--- src/rtl/fetch_pkg.sv ---
// Shared types and constants for the instruction-fetch sequencer.
package fetch_pkg;

  localparam int unsigned XLEN        = 32;
  localparam int unsigned INSTR_BYTES = 4;

  typedef enum logic [1:0] {
    ST_RUN   = 2'd0,
    ST_HALT  = 2'd1,
    ST_FAULT = 2'd2
  } fetch_state_e;

  localparam logic [1:0] FC_NONE     = 2'd0;
  localparam logic [1:0] FC_MISALIGN = 2'd1;
  localparam logic [1:0] FC_RANGE    = 2'd2;

  typedef struct packed {
    logic [XLEN-1:0] pc;
    logic [XLEN-1:0] instr;
  } fetch_entry_t;

endpackage

--- src/rtl/fetch_fifo.sv ---
// Small circular skid FIFO holding fetched {pc, instr} entries; flush dominates push.
module fetch_fifo
  import fetch_pkg::*;
#(
  parameter int unsigned DEPTH = 2
) (
  input  logic                     clk,
  input  logic                     rst_n,
  input  logic                     push_i,
  input  logic                     pop_i,
  input  logic                     flush_i,
  input  fetch_entry_t             din_i,
  output fetch_entry_t             head_o,
  output logic [$clog2(DEPTH):0]   count_o,
  output logic                     full_o,
  output logic                     empty_o
);

  localparam int unsigned AW = $clog2(DEPTH);

  fetch_entry_t   mem_q [DEPTH];
  logic [AW-1:0]  rd_q, rd_d;
  logic [AW-1:0]  wr_q, wr_d;
  logic [AW:0]    cnt_q, cnt_d;

  always_comb begin
    rd_d  = rd_q;
    wr_d  = wr_q;
    cnt_d = cnt_q;
    if (flush_i) begin
      rd_d  = '0;
      wr_d  = '0;
      cnt_d = '0;
    end else begin
      if (push_i) wr_d = wr_q + 1'b1;
      if (pop_i)  rd_d = rd_q + 1'b1;
      case ({push_i, pop_i})
        2'b10:   cnt_d = cnt_q + 1'b1;
        2'b01:   cnt_d = cnt_q - 1'b1;
        default: cnt_d = cnt_q;
      endcase
    end
  end

  always_ff @(posedge clk or negedge rst_n) begin
    if (!rst_n) begin
      rd_q  <= '0;
      wr_q  <= '0;
      cnt_q <= '0;
    end else begin
      rd_q  <= rd_d;
      wr_q  <= wr_d;
      cnt_q <= cnt_d;
    end
  end

  // Storage needs no reset: the count alone decides what is valid.
  always_ff @(posedge clk) begin
    if (push_i && !flush_i) mem_q[wr_q] <= din_i;
  end

  assign head_o  = mem_q[rd_q];
  assign count_o = cnt_q;
  assign full_o  = (cnt_q == (AW+1)'(DEPTH));
  assign empty_o = (cnt_q == '0);

endmodule

--- src/rtl/fetch_ctrl.sv ---
// Fetch sequencer: owns the PC, pushes {pc, instr} into the skid FIFO, handles redirect/halt/fault.
module fetch_ctrl
  import fetch_pkg::*;
#(
  parameter logic [31:0] RESET_PC   = 32'h0000_0000,
  parameter int unsigned IMEM_WORDS = 256,
  parameter int unsigned DEPTH      = 2
) (
  input  logic        clk,
  input  logic        rst_n,
  output logic [31:0] imem_addr,
  input  logic [31:0] imem_instr,
  output logic        out_valid,
  input  logic        out_ready,
  output logic [31:0] out_instr,
  output logic [31:0] out_pc,
  input  logic        redirect_valid,
  input  logic [31:0] redirect_pc,
  input  logic        halt_req,
  input  logic        resume,
  output logic        halted,
  output logic        fault,
  output logic [1:0]  fault_cause,
  output logic [31:0] fetch_count
);

  localparam logic [XLEN:0] PC_LIMIT = (XLEN+1)'(IMEM_WORDS * INSTR_BYTES);

  fetch_state_e          state_q, state_d;
  logic [XLEN-1:0]       pc_q, pc_d;
  logic [1:0]            cause_q, cause_d;
  logic [31:0]           fcnt_q, fcnt_d;

  logic                  push, pop, flush, slot_free, in_range;
  logic                  fifo_full, fifo_empty;
  logic [$clog2(DEPTH):0] fifo_count;
  fetch_entry_t          fifo_din, fifo_head;

  assign pop       = !fifo_empty && out_ready;
  assign slot_free = !fifo_full || pop;
  assign in_range  = ({1'b0, pc_q} < PC_LIMIT);

  // Redirect outranks everything; halt outranks fetch and the range check.
  always_comb begin
    state_d = state_q;
    pc_d    = pc_q;
    cause_d = cause_q;
    push    = 1'b0;
    flush   = 1'b0;
    if (redirect_valid) begin
      flush = 1'b1;
      if (redirect_pc[1:0] != 2'b00) begin
        state_d = ST_FAULT;
        cause_d = FC_MISALIGN;
      end else begin
        pc_d    = redirect_pc;
        state_d = ST_RUN;
        cause_d = FC_NONE;
      end
    end else begin
      case (state_q)
        ST_RUN: begin
          if (halt_req) begin
            state_d = ST_HALT;
          end else if (slot_free) begin
            if (in_range) begin
              push = 1'b1;
              pc_d = pc_q + XLEN'(INSTR_BYTES);
            end else begin
              state_d = ST_FAULT;
              cause_d = FC_RANGE;
            end
          end
        end
        ST_HALT:  if (resume) state_d = ST_RUN;
        default:  state_d = state_q;
      endcase
    end
  end

  assign fcnt_d = fcnt_q + {31'd0, push};

  always_ff @(posedge clk or negedge rst_n) begin
    if (!rst_n) begin
      state_q <= ST_RUN;
      pc_q    <= RESET_PC;
      cause_q <= FC_NONE;
      fcnt_q  <= '0;
    end else begin
      state_q <= state_d;
      pc_q    <= pc_d;
      cause_q <= cause_d;
      fcnt_q  <= fcnt_d;
    end
  end

  assign fifo_din = '{pc: pc_q, instr: imem_instr};

  fetch_fifo #(.DEPTH(DEPTH)) u_fifo (
    .clk     (clk),
    .rst_n   (rst_n),
    .push_i  (push),
    .pop_i   (pop),
    .flush_i (flush),
    .din_i   (fifo_din),
    .head_o  (fifo_head),
    .count_o (fifo_count),
    .full_o  (fifo_full),
    .empty_o (fifo_empty)
  );

  assign imem_addr   = pc_q;
  assign out_valid   = (fifo_count != '0);
  assign out_pc      = fifo_head.pc;
  assign out_instr   = fifo_head.instr;
  assign halted      = (state_q == ST_HALT);
  assign fault       = (state_q == ST_FAULT);
  assign fault_cause = cause_q;
  assign fetch_count = fcnt_q;

endmodule

--- config.mk ---
export PLATFORM = ihp-sg13g2
export DESIGN_NAME = fetch_ctrl
export DESIGN_NICKNAME = d
export VERILOG_FILES = /design/src/rtl/fetch_pkg.sv /design/src/rtl/fetch_fifo.sv /design/src/rtl/fetch_ctrl.sv
export SDC_FILE = /design/constraint.sdc
export NUM_CORES = 1
export LEC_CHECK = 0
export ABC_AREA = 1
export BUFFER_PORTS_ARGS = -buffer_cell sg13g2_buf_1
export CELL_PAD_IN_SITES_DETAIL_PLACEMENT = 2
export CELL_PAD_IN_SITES_GLOBAL_PLACEMENT = 2
export CORE_MARGIN = 20
export CORE_UTILIZATION = 39
export DETAILED_ROUTE_END_ITERATION = 8
export GPL_TIMING_DRIVEN = 0
export PLACE_DENSITY = 0.85
export REMOVE_ABC_BUFFERS = 1
export SYNTH_ARGS = -nofsm -noshare
export SYNTH_HDL_FRONTEND = slang
export SYNTH_SLANG_ARGS = --single-unit
--- constraint.sdc ---
create_clock -name clk -period 7.4 [get_ports clk]
set_input_delay 0.37 -clock clk [delete_from_list [all_inputs] [get_ports clk]]
set_output_delay 0.37 -clock clk [all_outputs]
set_load 0.02 [all_outputs]
==> results of run 1 <==
==> metrics by stage <==
| step | area (sq um) | utilization, % | std cells | worst slack, ns |
|---|---|---|---|---|
| 2_1_floorplan | 17000 | - | 1035 | 3.76 |
| 3_3_place_gp | 18500 | 45.0 | 1237 | 1.36 |
| 3_5_place_dp | 19100 | 46.6 | 1327 | 2.86 |
| 4_1_cts | 20700 | 50.4 | 1384 | 3.23 |
| 5_1_grt | 20700 | 50.4 | 1384 | 2.77 |
| 6_report | 20700 | 50.4 | 1384 | 3.30 |
==> sequential cells by signal, summed over array words and instances, names as in the netlist <==
register / count
u_fifo.mem_q: 128
fetch_count: 32
imem_addr: 32
fault_cause: 2
state_q: 2
u_fifo.count_o: 2
u_fifo.rd_q: 1
u_fifo.wr_q: 1
==> worst max-delay path, stage by stage <==
cell	delay (ns)
buf_1	0.05
buf_1	0.13
buf_1	0.16
inv_2	0.06
buf_1	0.20
buf_1	0.23
nand4_1	0.19
nor3_2	0.20
nand4_1	0.28
nor3_2	0.20
nand4_1	0.28
nor3_2	0.17
nand4_1	0.28
nor3_2	0.24
nand4_1	0.29
nor3_2	0.21
nand4_1	0.26
nor3_2	0.28
nand3_1	0.14
nand2_1	0.06
nand2_1	0.05
==> area by class of cell <==
class / count / share of cell area, %
clock buffer: 49 / 7.28
inverter: 121 / 3.35
multi-input combinational: 586 / 27.0
clock inverter: 8 / 0.211
tie: 128 / 4.50
timing repair buffer: 292 / 10.3
sequential: 200 / 47.4
==> routing by layer <==
metal | wire length, um | up-vias | part of all wire [%]
Metal2 | 22900 | 3540 | 56
Metal1 | - | 3970 | -
Metal3 | 17800 | 23 | 44
Metal4 | 153 | 0 | 0.37
Metal5 | 0 | - | 0
==> power breakdown <==
part | switching (mW) | internal (mW) | total [mW]
clock network | 0.344 | 0.646 | 0.990
registers | 0.0241 | 1.45 | 1.48
logic | 0.226 | 0.100 | 0.327
==> worst paths after layout <==
| check | start | to | slack, ns | cells after the start |
|---|---|---|---|---|
| setup / recovery | redirect_valid | fetch_count[30] | 3.30 | 21 |
| hold / removal | imem_instr[8] | u_fifo.mem_q[0][8] | 0.17 | 3 |
| setup reg to reg | imem_addr[17] | fetch_count[30] | 3.86 | 18 |
| hold reg to reg | u_fifo.mem_q[1][43] | u_fifo.mem_q[1][43] | 0.27 | 1 |
| max in group asynchronous | rst_n | fetch_count[29] | 6.41 | 4 |
| min in group asynchronous | rst_n | u_fifo.rd_q | 0.45 | 2 |
==> cell families after synthesis <==
kind of cell / after synthesis / share of synthesized area, %
buffers and inverters: 168 / 6.29
and+or+nand+nor: 301 / 14.8
muxes: 35 / 3.87
AOI/OAI and AO/OA: 218 / 12.4
other: 1 / 0.0442
DFF: 200 / 59.7
xor gates and xnor gates: 32 / 2.83
==> cell usage in the layout (no fill, tap or decap), drive strengths merged <==
cell type	synthesis	final
nand2	151	151
nand3	6	6
or2	2	2
inv	121	129
nor4	2	2
xnor2	23	23
buf	47	341
o21ai	153	153
nor3	16	16
nor2b	32	32
nor2	74	74
tiehi	1	128
a21o	15	15
dfrbpq	200	200
xor2	9	9
nand2b	5	5
a21oi	46	46
nand3b	1	1
mux2	35	35
nand4	9	9
and2	3	3
a22oi	4	4
==> reports/metrics.sh, run 1 <==
HOLD-WORST-SLACK_NS=0.171
CTS_RESIZED=0
SYNTHMOSTINSTANTIATEDCELL='dfrbpq_1'
POSTCTSSETUPREPAIRBUFS=0
P_LEAK_nW=1340
REMAINING_DRC_ERRORS=0
WORST_TRAN_PIN_VALUE_NS=0.363
CP_DATA_ARRIVAL_TIME_NS=4.35
NUMBER_OF_MAX_FANOUT_VIOLATIONS_IN_THE_FINAL_REPORT=1
RSZ0062_AT_GRT='false'
SYNTH.FF_LATCH_COUNT=200
GRT_PASS1_VIAS=8424
DRT_ITER0_MARKERS=287
IR_DROP_WORST_VDD_uV=3520
CTS.SINK_COUNT=200
ANTENNA_FOUND_INITIAL=0
POST_SYNTH_MAIN_AREA_CONTRIBUTORS='dfrbpq_1 60%, o21ai_1 8.5%, nand2_1 6.5%'
WORSTSETUPPATHTYPE='primary input to flip-flop'
FIN_SETUP_TNS_NS=0
DRTPASS1ITERATIONS=4
SYNTH_FLOP_CELL='dfrbpq_1'
ROUTED-VIA-COUNT=7533
ROUTED_VIA_DENSITY=5.44
MAX_TRANSITION_VIOLS_FINAL=0
CTS.REPORTEDPATHS.CLKPINSLEW_NS=0.03
FMAX_MHz=244
HTREE_NUM_LEVELS=5
FINAL-HOLD-VIOLATION-COUNT=0
DIE_WIDTH_UM=245
GRT_START_MAX_NET_PINS=17
LAYOUT-DRIVE-GT1-SHARE_PCT=5.49
IO-PIN-COUNT=203
FAILED_CHECKS='max-fanout violations'
POWER.DENSITY_nW_PER_UM2=135
STATUS='complete, but fails checks'
TIMING.CRITICAL_PATH.FANOUT_MAX=8
TIMING.CRITICAL_PATH.TO_TYPE='flip-flop'
STARTPOINT_TYPE='primary input'
FINALCLOCKSKEW_NS=0.00631
NUMCTSBUFFERS=49
SYNTH_LARGEST_AREA_CELL='dfrbpq_1'
GRT_USE_TOTAL_PCT=9.09
YOSYSSEQAREASHARE_PCT=59.7
MAX_SLEW_MARGIN_PCT=85.5
INSERTION_DELAY_NS=0.38
POSTROUTEANTENNANETS=0
GRT_UTIL_METAL2_PCT=23.3
SYNTH_TOP_AREA_SHARE_PCT=59.7
DETAIL_ROUTE.WIRELENGTH_UM=40900
FLOORPLAN.INITIALDENSITY_PCT=40.0
HPWLAFTERDP_UM=31000
NWELLTAPS=0
SYN_AREA_CELL_SQ_UM=17.2
CTS_MAX_PATH_BUFFERS=3
FINAL_NETS=1448
CTS-ROOT-BUF='buf_8'
DRV_CAP=0
POST_SYNTH_NUM_CELL_TYPES=28
CP_DATA_REQUIRED_TIME_NS=7.66
PORT_BUFFERS=202
GRT_USE_METAL4_PCT=0
GLOBAL_ROUTE.USAGE.METAL3_PCT=14.1
CORE-AREA_SQ_UM=41000
CTS_HOLD_BUFFERS=0
REGISTER_AREA_SQ_UM=9800
SHARE_OF_THE_CYCLE_NEEDED_BY_THE_CRITICAL_PATH_AFTER_ROUTING_PCT=55.3
N_DIODES=0
SYN-INSTANCE-COUNT=955
HP-CLASS='primary input to flip-flop'
MULTI_INPUT_COMB_AREA_SQ_UM=5570
GRT.OVERFLOW.TOTAL=0
TRITONCTS_CLOCK_TREE='built'
FINALPOWER_mW=2.79
FLOW.AREA_GROWTH_FROM_SYNTHESIS_PCT=25.9
SYNTH_COMMONEST_CELLS='200 x dfrbpq_1, 153 x o21ai_1, 147 x nand2_1'
SYNTHESIS.YOSYS.WARNINGS=1
SYN-CELL-AREA_SQ_UM=16400
GPL.FINAL_WEIGHTED_CONGESTION=0.559
DIE-AREA_SQ_UM=60100
FILLERINSTANCES=2627
FIRST_PASS_GRT_WIRE_LENGTH_UM=63300
ROUTEDWLPERCELL_UM=29.5
DIE_Y_UM=245
GLOBAL_ROUTE.PEAK_USAGE_LAYER='Metal2'
TIMING.FINAL.SETUP_VIOLATIONS=0
FINALCRITICALPERIOD_NS=4.10
ROW_COUNT=53
Note: power is estimated with default switching activity, not from simulation.
==> inputs of run 2 (changes only) <==
--- a/config.mk
+++ b/config.mk
@@ -5,15 +5,15 @@
 export SDC_FILE = /design/constraint.sdc
 export NUM_CORES = 1
 export LEC_CHECK = 0
-export ABC_AREA = 1
+export ABC_AREA = 0
 export BUFFER_PORTS_ARGS = -buffer_cell sg13g2_buf_1
 export CELL_PAD_IN_SITES_DETAIL_PLACEMENT = 2
 export CELL_PAD_IN_SITES_GLOBAL_PLACEMENT = 2
 export CORE_MARGIN = 20
-export CORE_UTILIZATION = 39
+export CORE_UTILIZATION = 35
 export DETAILED_ROUTE_END_ITERATION = 8
 export GPL_TIMING_DRIVEN = 0
-export PLACE_DENSITY = 0.85
+export PLACE_DENSITY = 0.75
 export REMOVE_ABC_BUFFERS = 1
 export SYNTH_ARGS = -nofsm -noshare
 export SYNTH_HDL_FRONTEND = slang
==> constraint.sdc (replaced) <==
create_clock -name clk -period 3.5 [get_ports clk]
set_input_delay 0.175 -clock clk [delete_from_list [all_inputs] [get_ports clk]]
set_output_delay 0.175 -clock clk [all_outputs]
set_load 0.02 [all_outputs]
==> run 2 against run 1 <==
Compared with the run above:
- the run still ends with max-fanout violations unresolved
- global-route usage decreased by 1.7 points
- clock skew increased by 0.0033 ns
- utilization decreased by 4.4 points
- flip-flop and latch count unchanged
- sequential power increased by 120%
- clock-buffer cell count unchanged
- via count decreased by 16%
- synthesized area decreased by 1.5%
- final cell count decreased by 17%
- setup slack got worse by 2.4 ns
- critical endpoint is now u_fifo.mem_q[0][2]
==> reports/metrics.sh, run 2 <==
ROUTED_VIA_DENSITY=5.45  # was 5.44
IR_DROP_WORST_VDD_uV=3460  # was 3520 uV
DP.CELLS=1044  # was 1,327
WORST-R2R-SETUP-SLACK_NS=1.04  # was 3.86 ns
GRT_PASS1_VIAS=7267  # was 8,424
CRITICAL_PATH.MOST_COMMON_CELL='buf_1'
P_CLK_SHARE_PCT=37.8  # was 35.5%
FINALCRITICALPERIOD_NS=2.63
SYN-CELL-AREA_SQ_UM=16200  # was 16,400 sq um
STDCELL_COUNT=1155  # was 1,384
WORST_TRAN_PIN_VALUE_NS=0.442  # was 0.363 ns
CRIT-REG2REG-LAUNCH='imem_addr[15]'  # was imem_addr[17]
NWELLTAPS=0  # unchanged
MAX_TRANSITION_VIOLS_FINAL=0  # unchanged
CPMAXSTAGEDELAYCELL='nand3b_1'  # was nand4_1
CRITICAL_PATH.REG2REG.ENDPOINT='u_fifo.mem_q[0][2]'  # was fetch_count[30]
HP-CLASS='primary input to flip-flop'  # unchanged
IO-PIN-COUNT=203  # unchanged
SYNTH_LARGEST_AREA_CELL='dfrbpq_1'  # unchanged
TOP_REGISTER='u_fifo.mem_q'  # unchanged
MIN_DELAY_PATH_DEPTH=2  # was 3
FIRST_PASS_GRT_WIRE_LENGTH_UM=55400  # was 63,300 um
CRIT_CHAIN='buf_1 -> buf_1 -> buf_1 -> buf_1 -> buf_1 -> nor4_2 -> and3_1 -> nand3b_1 -> nor2_1 -> buf_1 -> buf_1 -> buf_1 -> mux2_1'  # was buf_1 -> buf_1 -> buf_1 -> inv_2 -> buf_1 -> buf_1 -> nand4_1 -> nor3_2 -> nand4_1 -> nor3_2 -> nand4_1 -> nor3_2 -> nand4_1 -> nor3_2 -> nand4_1 -> nor3_2 -> nand4_1 -> nor3_2 -> nand3_1 -> nand2_1 -> nand2_1
HTREE_NUM_LEVELS=5  # unchanged
CRITICAL-PATH-MAX-STAGE-DELAY_NS=0.38  # was 0.29 ns
HOLD_PATH_STARTPOINT='imem_instr[5]'  # was imem_instr[8]
YOSYSSEQAREASHARE_PCT=60.6  # was 59.7%
ROUTED-VIA-COUNT=6299  # was 7,533
TIMING.CRITICAL_PATH.FANOUT_MAX=8  # unchanged
SWITCHING_SHARE_PCT=16.3  # was 21.3%
P_LEAK_nW=1640  # was 1340 nW
SHARE_OF_THE_CYCLE_NEEDED_BY_THE_CRITICAL_PATH_AFTER_ROUTING_PCT=75.2
SYNTH_FLOP_CELL='dfrbpq_1'  # unchanged
STATUS='complete, but fails checks'  # unchanged
WORSTHOLDENDPOINT='u_fifo.mem_q[0][5]'  # was u_fifo.mem_q[0][8]
HPWLAFTERDP_UM=27500  # was 31,000 um
POSTCTSSETUPREPAIRBUFS=0  # unchanged
DRT_ITER0_MARKERS=210  # was 287
POST_DP_CELL_AREA_SQ_UM=18500  # was 19,100 sq um
N_DIODES=0  # unchanged
NUMBER_OF_MAX_FANOUT_VIOLATIONS_IN_THE_FINAL_REPORT=1  # unchanged
LAYOUT-DRIVE-GT1-SHARE_PCT=4.94  # was 5.49%
CTS_RESIZED=0  # unchanged
POWER.SWITCHING_uW=895  # was 594 uW
INTERNAL_POWER_mW=4.61  # was 2.20 mW
FINAL_NETS=1219  # was 1,448
CTS-ROOT-BUF='buf_8'  # unchanged
MAX_SLEW_MARGIN_PCT=82.4  # was 85.5%
FINALPOWER_mW=5.51  # was 2.79 mW
RSZ0062_AT_GRT='false'  # unchanged
WL_METAL4_UM=336  # was 153 um
ROW_COUNT=56  # was 53
DIE-AREA_SQ_UM=65000  # was 60,100 sq um
FINALCLOCKSKEW_NS=0.00957  # was 0.00631 ns
PWR-SHARE-SEQ_PCT=57.9  # was 52.8%
DETAIL_ROUTE.WIRELENGTH_UM=36400  # was 40,900 um
SYNTH.FF_LATCH_COUNT=200  # unchanged
FLOW.AREA_GROWTH_FROM_SYNTHESIS_PCT=29.4  # was 25.9%
TIMING.FINAL.SETUP_VIOLATIONS=0  # unchanged
TOPROUTINGLAYERUSED='Metal4'  # unchanged
DIE_WIDTH_UM=255  # was 245 um
FINAL-HOLD-VIOLATION-COUNT=0  # unchanged
NUMCTSBUFFERS=49  # unchanged
SYN-INSTANCE-COUNT=691  # was 955
TRITONCTS_CLOCK_TREE='built'  # unchanged
CTS.SINK_COUNT=200  # unchanged
GPL.FINAL_WEIGHTED_CONGESTION=0.558  # was 0.559
WORSTSETUPPATHTYPE='primary input to flip-flop'  # unchanged
LARGEST_REGISTER_FF_COUNT=128  # unchanged
CP_DATA_ARRIVAL_TIME_NS=2.88  # was 4.35 ns
POST_SYNTH_MAIN_AREA_CONTRIBUTORS='dfrbpq_1 61%, mux2_1 18%, nor2b_1 2.5%'  # was dfrbpq_1 60%, o21ai_1 8.5%, nand2_1 6.5%
DIE_Y_UM=255  # was 245 um
SYNTHESIS.YOSYS.WARNINGS=1  # unchanged
PORT_BUFFERS=202  # unchanged
POST_SYNTH_NUM_CELL_TYPES=32  # was 28
FMAX_MHz=380
SYN_AREA_CELL_SQ_UM=23.4  # was 17.2 sq um
TIMING.REG2REG.WORST_PATH_DEPTH=8  # was 18
DRTPASS1ITERATIONS=4  # unchanged
CORE-AREA_SQ_UM=45400  # was 41,000 sq um
INSERTION_DELAY_NS=0.37  # was 0.38 ns
LAYOUT_COMMONEST_CELL='buf_1'  # unchanged
POWER.SHARE.COMBINATIONAL_PCT=4.4  # was 11.7%
GRT_USE_TOTAL_PCT=7.44  # was 9.09%
GRT_START_MAX_NET_PINS=17  # unchanged
METAL3_WIRELENGTH_UM=17200  # was 17,800 um
FAILED_CHECKS='max-fanout violations'  # unchanged
MOSTFREQUENTLAYOUTCELLS='269 x buf_1, 200 x dfrbpq_1, 164 x mux2_1'  # was 292 x buf_1, 200 x dfrbpq_1, 153 x o21ai_1
SYNTHMOSTINSTANTIATEDCELL='dfrbpq_1'  # unchanged
ANTENNA_FOUND_INITIAL=0  # unchanged
GRT.OVERFLOW.TOTAL=0  # unchanged
FLOORPLAN.INITIALDENSITY_PCT=35.6  # was 40.0%
POWER.DENSITY_nW_PER_UM2=264  # was 135 nW/um^2
REMAINING_DRC_ERRORS=0  # unchanged
DRV_CAP=0  # unchanged
STARTPOINT_TYPE='primary input'  # unchanged
SYNTH_TOP_AREA_SHARE_PCT=60.6  # was 59.7%
ROUTEDLENGTHMETAL2_UM=18900  # was 22,900 um
CTS.REPORTEDPATHS.CLKPINSLEW_NS=0.03  # about the same
SYNTH_COMMONEST_CELLS='200 x dfrbpq_1, 164 x mux2_1, 45 x nor2b_1'  # was 200 x dfrbpq_1, 153 x o21ai_1, 147 x nand2_1
POSTROUTEANTENNANETS=0  # unchanged
CTS_MAX_PATH_BUFFERS=3  # unchanged
CP_DATA_REQUIRED_TIME_NS=3.75  # was 7.66 ns
ROUTEDWLPERCELL_UM=31.5  # was 29.5 um
TIMING.CRITICAL_PATH.TO_TYPE='flip-flop'  # unchanged
FINAL_DESIGN_AREA_NO_FILL_SQ_UM=20900  # was 20,700 sq um
## run 2: cell count changes in the layout (fill, tap and decap cells not counted), moves of 12 or more
| cell | change |
|---|---|
| buf_1 | -23 |
| nor4_1 | +12 |
| inv_1 | -92 |
| mux2_1 | +129 |
| a21oi_1 | -40 |
| a21o_1 | -13 |
| nor3_1 | +13 |
| nor2_1 | -42 |
| dlygate4sd3_1 | +54 |
| o21ai_1 | -135 |
| nand2_1 | -127 |
| nor2b_1 | +13 |
## run 2: power groups by stage
stage	clock network (mW)	registers (mW)	logic, mW
after floorplan	0	3.24	0.0639
after global placement	0	3.23	0.178
after CTS	2.12	3.19	0.238
after global routing	2.22	3.19	0.264
final	2.08	3.19	0.240
after detailed placement	0	3.22	0.200
## run 2: layout make-up
cell class	count	area [sq um]
Inverter	17	92.5
Timing Repair Buffer	323	2830
Tie cell	128	929
Multi-Input combinational cell	430	5710
Sequential cell	200	9800
Clock inverter	8	43.5
Fill cell	2766	24500
Clock buffer	49	1500
## run 2: routing by layer
layer   vias up  global-route usage [%]
Metal4        0                       0
Metal2     2878                    18.0
Metal5        -                       0
Metal1     3380                       -
Metal3       41                    12.3
## run 2: how the worst max path moves through the flow
stage | from | endpoint | slack, ns | cells past startpoint
finish | redirect_valid | u_fifo.mem_q[0][2] | 0.87 | 13
global route | redirect_valid | u_fifo.mem_q[0][2] | 0.52 | 13
CTS | redirect_valid | u_fifo.mem_q[0][2] | 0.75 | 13
detailed placement | redirect_valid | u_fifo.mem_q[0][19] | 0.32 | 13
global placement | redirect_valid | u_fifo.mem_q[0][10] | -1.84 | 6
floorplan | imem_addr[16] | u_fifo.mem_q[0][0] | 0.42 | 5
## run 2: kinds of logic after synthesis
| logic type | synth area share [%] |
|---|---|
| muxes | 18.4 |
| xor gates and xnor gates | 3.05 |
| AOI/OAI and AO/OA | 1.93 |
| other | 0.0449 |
| and+or+nand+nor | 11.9 |
| buffers and inverters | 4.03 |
| DFF | 60.6 |
## run 2: repair_timing
item	CTS	global route
endpoints found under the setup margin	0	0
endpoints found under the hold margin	74	3
hold buffers	52	2
## run 2: worst max-delay path: cells and delay by family
kind                   cells  cell delay (ns)
buffers and inverters      8             1.37
muxes                      1             0.23
and+or+nand+nor            4             1.10
## run 2: through the flow
step / utilization (%) / TNS [ns] / setup WS (ns) / hold WS (ns)
after floorplan: - / 0 / 0.417 / 0.228
after global placement: 39.6 / -124.47 / -1.84 / 0.265
after detailed placement: 40.7 / 0 / 0.321 / 0.268
after CTS: 46.0 / 0 / 0.748 / 0.000367
after global routing: 46.0 / 0 / 0.522 / 0.00423
final: 46.0 / 0 / 0.868 / 0.0276
==> inputs of run 3 (changes only) <==
--- a/config.mk
+++ b/config.mk
@@ -10,10 +10,10 @@
 export CELL_PAD_IN_SITES_DETAIL_PLACEMENT = 2
 export CELL_PAD_IN_SITES_GLOBAL_PLACEMENT = 2
 export CORE_MARGIN = 20
-export CORE_UTILIZATION = 35
+export CORE_UTILIZATION = 39
 export DETAILED_ROUTE_END_ITERATION = 8
 export GPL_TIMING_DRIVEN = 0
-export PLACE_DENSITY = 0.75
+export PLACE_DENSITY = 0.8
 export REMOVE_ABC_BUFFERS = 1
 export SYNTH_ARGS = -nofsm -noshare
 export SYNTH_HDL_FRONTEND = slang
==> constraint.sdc (replaced) <==
create_clock -name clk -period 2.5 [get_ports clk]
set_input_delay 0.125 -clock clk [delete_from_list [all_inputs] [get_ports clk]]
set_output_delay 0.125 -clock clk [all_outputs]
set_load 0.02 [all_outputs]
==> run 3 against run 2 <==
Compared with the run above:
- the run still ends with max-fanout violations unresolved
- first-iteration DRC count up 11%
- combinational power is 44% higher
- clock power up 40%
- die area shrank 8.7%
- clock skew increased by 0.0096 ns
- critical path depth unchanged
- non-clock buffer count up 8
- flip-flop and latch count is the same
- register-to-register slack worse by 0.72 ns
- critical path type unchanged
- critical endpoint is now u_fifo.mem_q[0][1]
==> reports/metrics.sh, run 3 (synthesis results as in run 2) <==
ROW_COUNT=53  # was 56
DIE-AREA_SQ_UM=59300  # was 65,000 sq um
REMAINING_DRC_ERRORS=0  # unchanged
FILLERINSTANCES=2388  # was 2,766
FINAL_DESIGN_AREA_NO_FILL_SQ_UM=21000  # was 20,900 sq um
TRITONCTS_CLOCK_TREE='built'  # unchanged
FINALCRITICALPERIOD_NS=2.24
STDCELL_COUNT=1163  # was 1,155
FINAL-HOLD-VIOLATION-COUNT=0  # unchanged
MAX_TRANSITION_VIOLS_FINAL=0  # unchanged
NUMCTSBUFFERS=49  # unchanged
LAYOUT_COMMONEST_CELL='buf_1'  # unchanged
CP_DATA_REQUIRED_TIME_NS=2.76  # was 3.75 ns
DP.CELLS=1043  # was 1,044
TOP_REGISTER='u_fifo.mem_q'  # unchanged
FMAX_MHz=447
DP_SLACK_NS=-0.630  # was 0.321 ns
FLOW.AREA_GROWTH_FROM_SYNTHESIS_PCT=30.2  # was 29.4%
N_DIODES=0  # unchanged
REGISTER_AREA_SQ_UM=9800  # unchanged
IR_DROP_WORST_VDD_uV=12400  # was 3460 uV
ROUTEDWLPERCELL_UM=32.5  # was 31.5 um
FAILED_CHECKS='max-fanout violations'  # unchanged
GRT_PASS1_VIAS=7296  # was 7,267
RSZ0062_AT_GRT='false'  # unchanged
CP_DATA_ARRIVAL_TIME_NS=2.49  # was 2.88 ns
MAX_SLEW_MARGIN_PCT=85.1  # was 82.4%
NUMBER_OF_MAX_FANOUT_VIOLATIONS_IN_THE_FINAL_REPORT=1  # unchanged
FLOORPLAN.INITIALDENSITY_PCT=39.7  # was 35.6%
P_LEAK_nW=1340  # was 1640 nW
HTREE_NUM_LEVELS=5  # unchanged
FINAL_CORE_UTILIZATION_PCT=51.7  # was 46.0%
GRT.OVERFLOW.TOTAL=0  # unchanged
FIRST_PASS_GRT_WIRE_LENGTH_UM=56800  # was 55,400 um
POST_DP_CELL_AREA_SQ_UM=18500  # about the same
HP-CLASS='primary input to flip-flop'  # unchanged
DETAIL_ROUTE.WIRELENGTH_UM=37700  # was 36,400 um
TIMING.FINAL.SETUP_VIOLATIONS=0  # unchanged
WORST_TRAN_PIN_VALUE_NS=0.374  # was 0.442 ns
MULTI_INPUT_COMB_AREA_SQ_UM=5710  # unchanged
TIMING.CRITICAL_PATH.TO_TYPE='flip-flop'  # unchanged
STARTPOINT_TYPE='primary input'  # unchanged
FINALPOWER_mW=7.72  # was 5.51 mW
DRT_ITER0_MARKERS=234  # was 210
DRV_CAP=0  # unchanged
FINAL_NETS=1227  # was 1,219
WORSTSETUPPATHTYPE='primary input to flip-flop'  # unchanged
ROUTED-VIA-COUNT=6373  # was 6,299
POSTLAYOUTSETUPSLACKWORST_NS=0.264  # was 0.868 ns
DRTPASS1ITERATIONS=4  # unchanged
FIN_SETUP_TNS_NS=0  # unchanged
GRT_START_MAX_NET_PINS=17  # unchanged
GRT_USE_TOTAL_PCT=8.47  # was 7.44%
ANTENNA_FOUND_INITIAL=0  # unchanged
LAYOUT-DRIVE-GT1-SHARE_PCT=5.25  # was 4.94%
POWER.DENSITY_nW_PER_UM2=367  # was 264 nW/um^2
POSTROUTEANTENNANETS=0  # unchanged
HPWLAFTERDP_UM=27800  # was 27,500 um
CTS_MAX_PATH_BUFFERS=3  # unchanged
TIMING.CRITICAL_PATH.FANOUT_MAX=8  # unchanged
IO-PIN-COUNT=203  # unchanged
CORE-AREA_SQ_UM=40700  # was 45,400 sq um
FINALCLOCKSKEW_NS=0.0192  # was 0.00957 ns
DIE_Y_UM=244  # was 255 um
CTS.REPORTEDPATHS.CLKPINSLEW_NS=0.03  # about the same
LARGEST_REGISTER_FF_COUNT=128  # unchanged
CTS-ROOT-BUF='buf_8'  # unchanged
SHARE_OF_THE_CYCLE_NEEDED_BY_THE_CRITICAL_PATH_AFTER_ROUTING_PCT=89.4
GPL.FINAL_WEIGHTED_CONGESTION=0.569  # was 0.558
NWELLTAPS=0  # unchanged
DIE_WIDTH_UM=244  # was 255 um
HOLD-WORST-SLACK_NS=0.0214  # was 0.0276 ns
CTS.SINK_COUNT=200  # unchanged
PORT_BUFFERS=202  # unchanged
STATUS='complete, but fails checks'  # unchanged
INSERTION_DELAY_NS=0.38  # was 0.37 ns
MOSTFREQUENTLAYOUTCELLS='266 x buf_1, 200 x dfrbpq_1, 164 x mux2_1'  # was 269 x buf_1, 200 x dfrbpq_1, 164 x mux2_1
ROUTED_VIA_DENSITY=5.48  # was 5.45
[run 3: cell count changes in the layout (fill, tap and decap cells not counted)]
cell,before,now
buf_1,269,266
buf_2,0,4
dlygate4sd3_1,54,61
[run 3: worst paths after layout]
check,from,endpoint,slack (ns),depth (start not counted)
worst max-delay path,redirect_valid,u_fifo.mem_q[0][1],0.26,13
worst min-delay path,redirect_pc[18],imem_addr[18],0.02,4
worst max register to register,imem_addr[15],u_fifo.mem_q[1][22],0.32,9
worst min register to register,u_fifo.mem_q[0][46],u_fifo.mem_q[0][46],0.27,1
max in group asynchronous,rst_n,imem_addr[17],1.73,4
min in group asynchronous,rst_n,fetch_count[26],0.18,2
[run 3: critical path, stage by stage]
cell      delay [ns]
buf_1           0.06
buf_1           0.14
buf_2           0.17
buf_1           0.16
buf_1           0.18
nor4_2          0.24
and3_1          0.18
nand3b_1        0.15
nor2_1          0.15
buf_1           0.19
buf_1           0.24
buf_1           0.30
mux2_1          0.22
[run 3: final cells by class]
cell class,count,area share (%)
sequential,200,46.6
timing repair buffer,331,14.1
tie,128,4.42
clock inverter,8,0.207
clock buffer,49,7.15
multi-input combinational,430,27.1
inverter,17,0.440
[run 3: power by group]
| part | switching [mW] | total (mW) | internal [mW] |
|---|---|---|---|
| logic | 0.200 | 0.345 | 0.146 |
| clock network | 0.999 | 2.91 | 1.91 |
| registers | 0.0587 | 4.47 | 4.41 |
[run 3: per-layer routing]
layer	vias to the layer above	wire (um)	share of wire (%)	GRT usage (%)
Metal5	-	0	0	0
Metal4	0	143	0.38	0
Metal3	19	16600	44	13.1
Metal2	2969	21000	56	21.7
Metal1	3385	-	-	-
[run 3: what timing repair did]
action / in CTS / in global routing
endpoints found under the setup margin: 30 / 18
pin swaps: 1 / 0
hold buffers: 61 / 0
setup buffers: 2 / 0
endpoints found under the hold margin: 93 / 0
gates resized for setup: 1 / 3
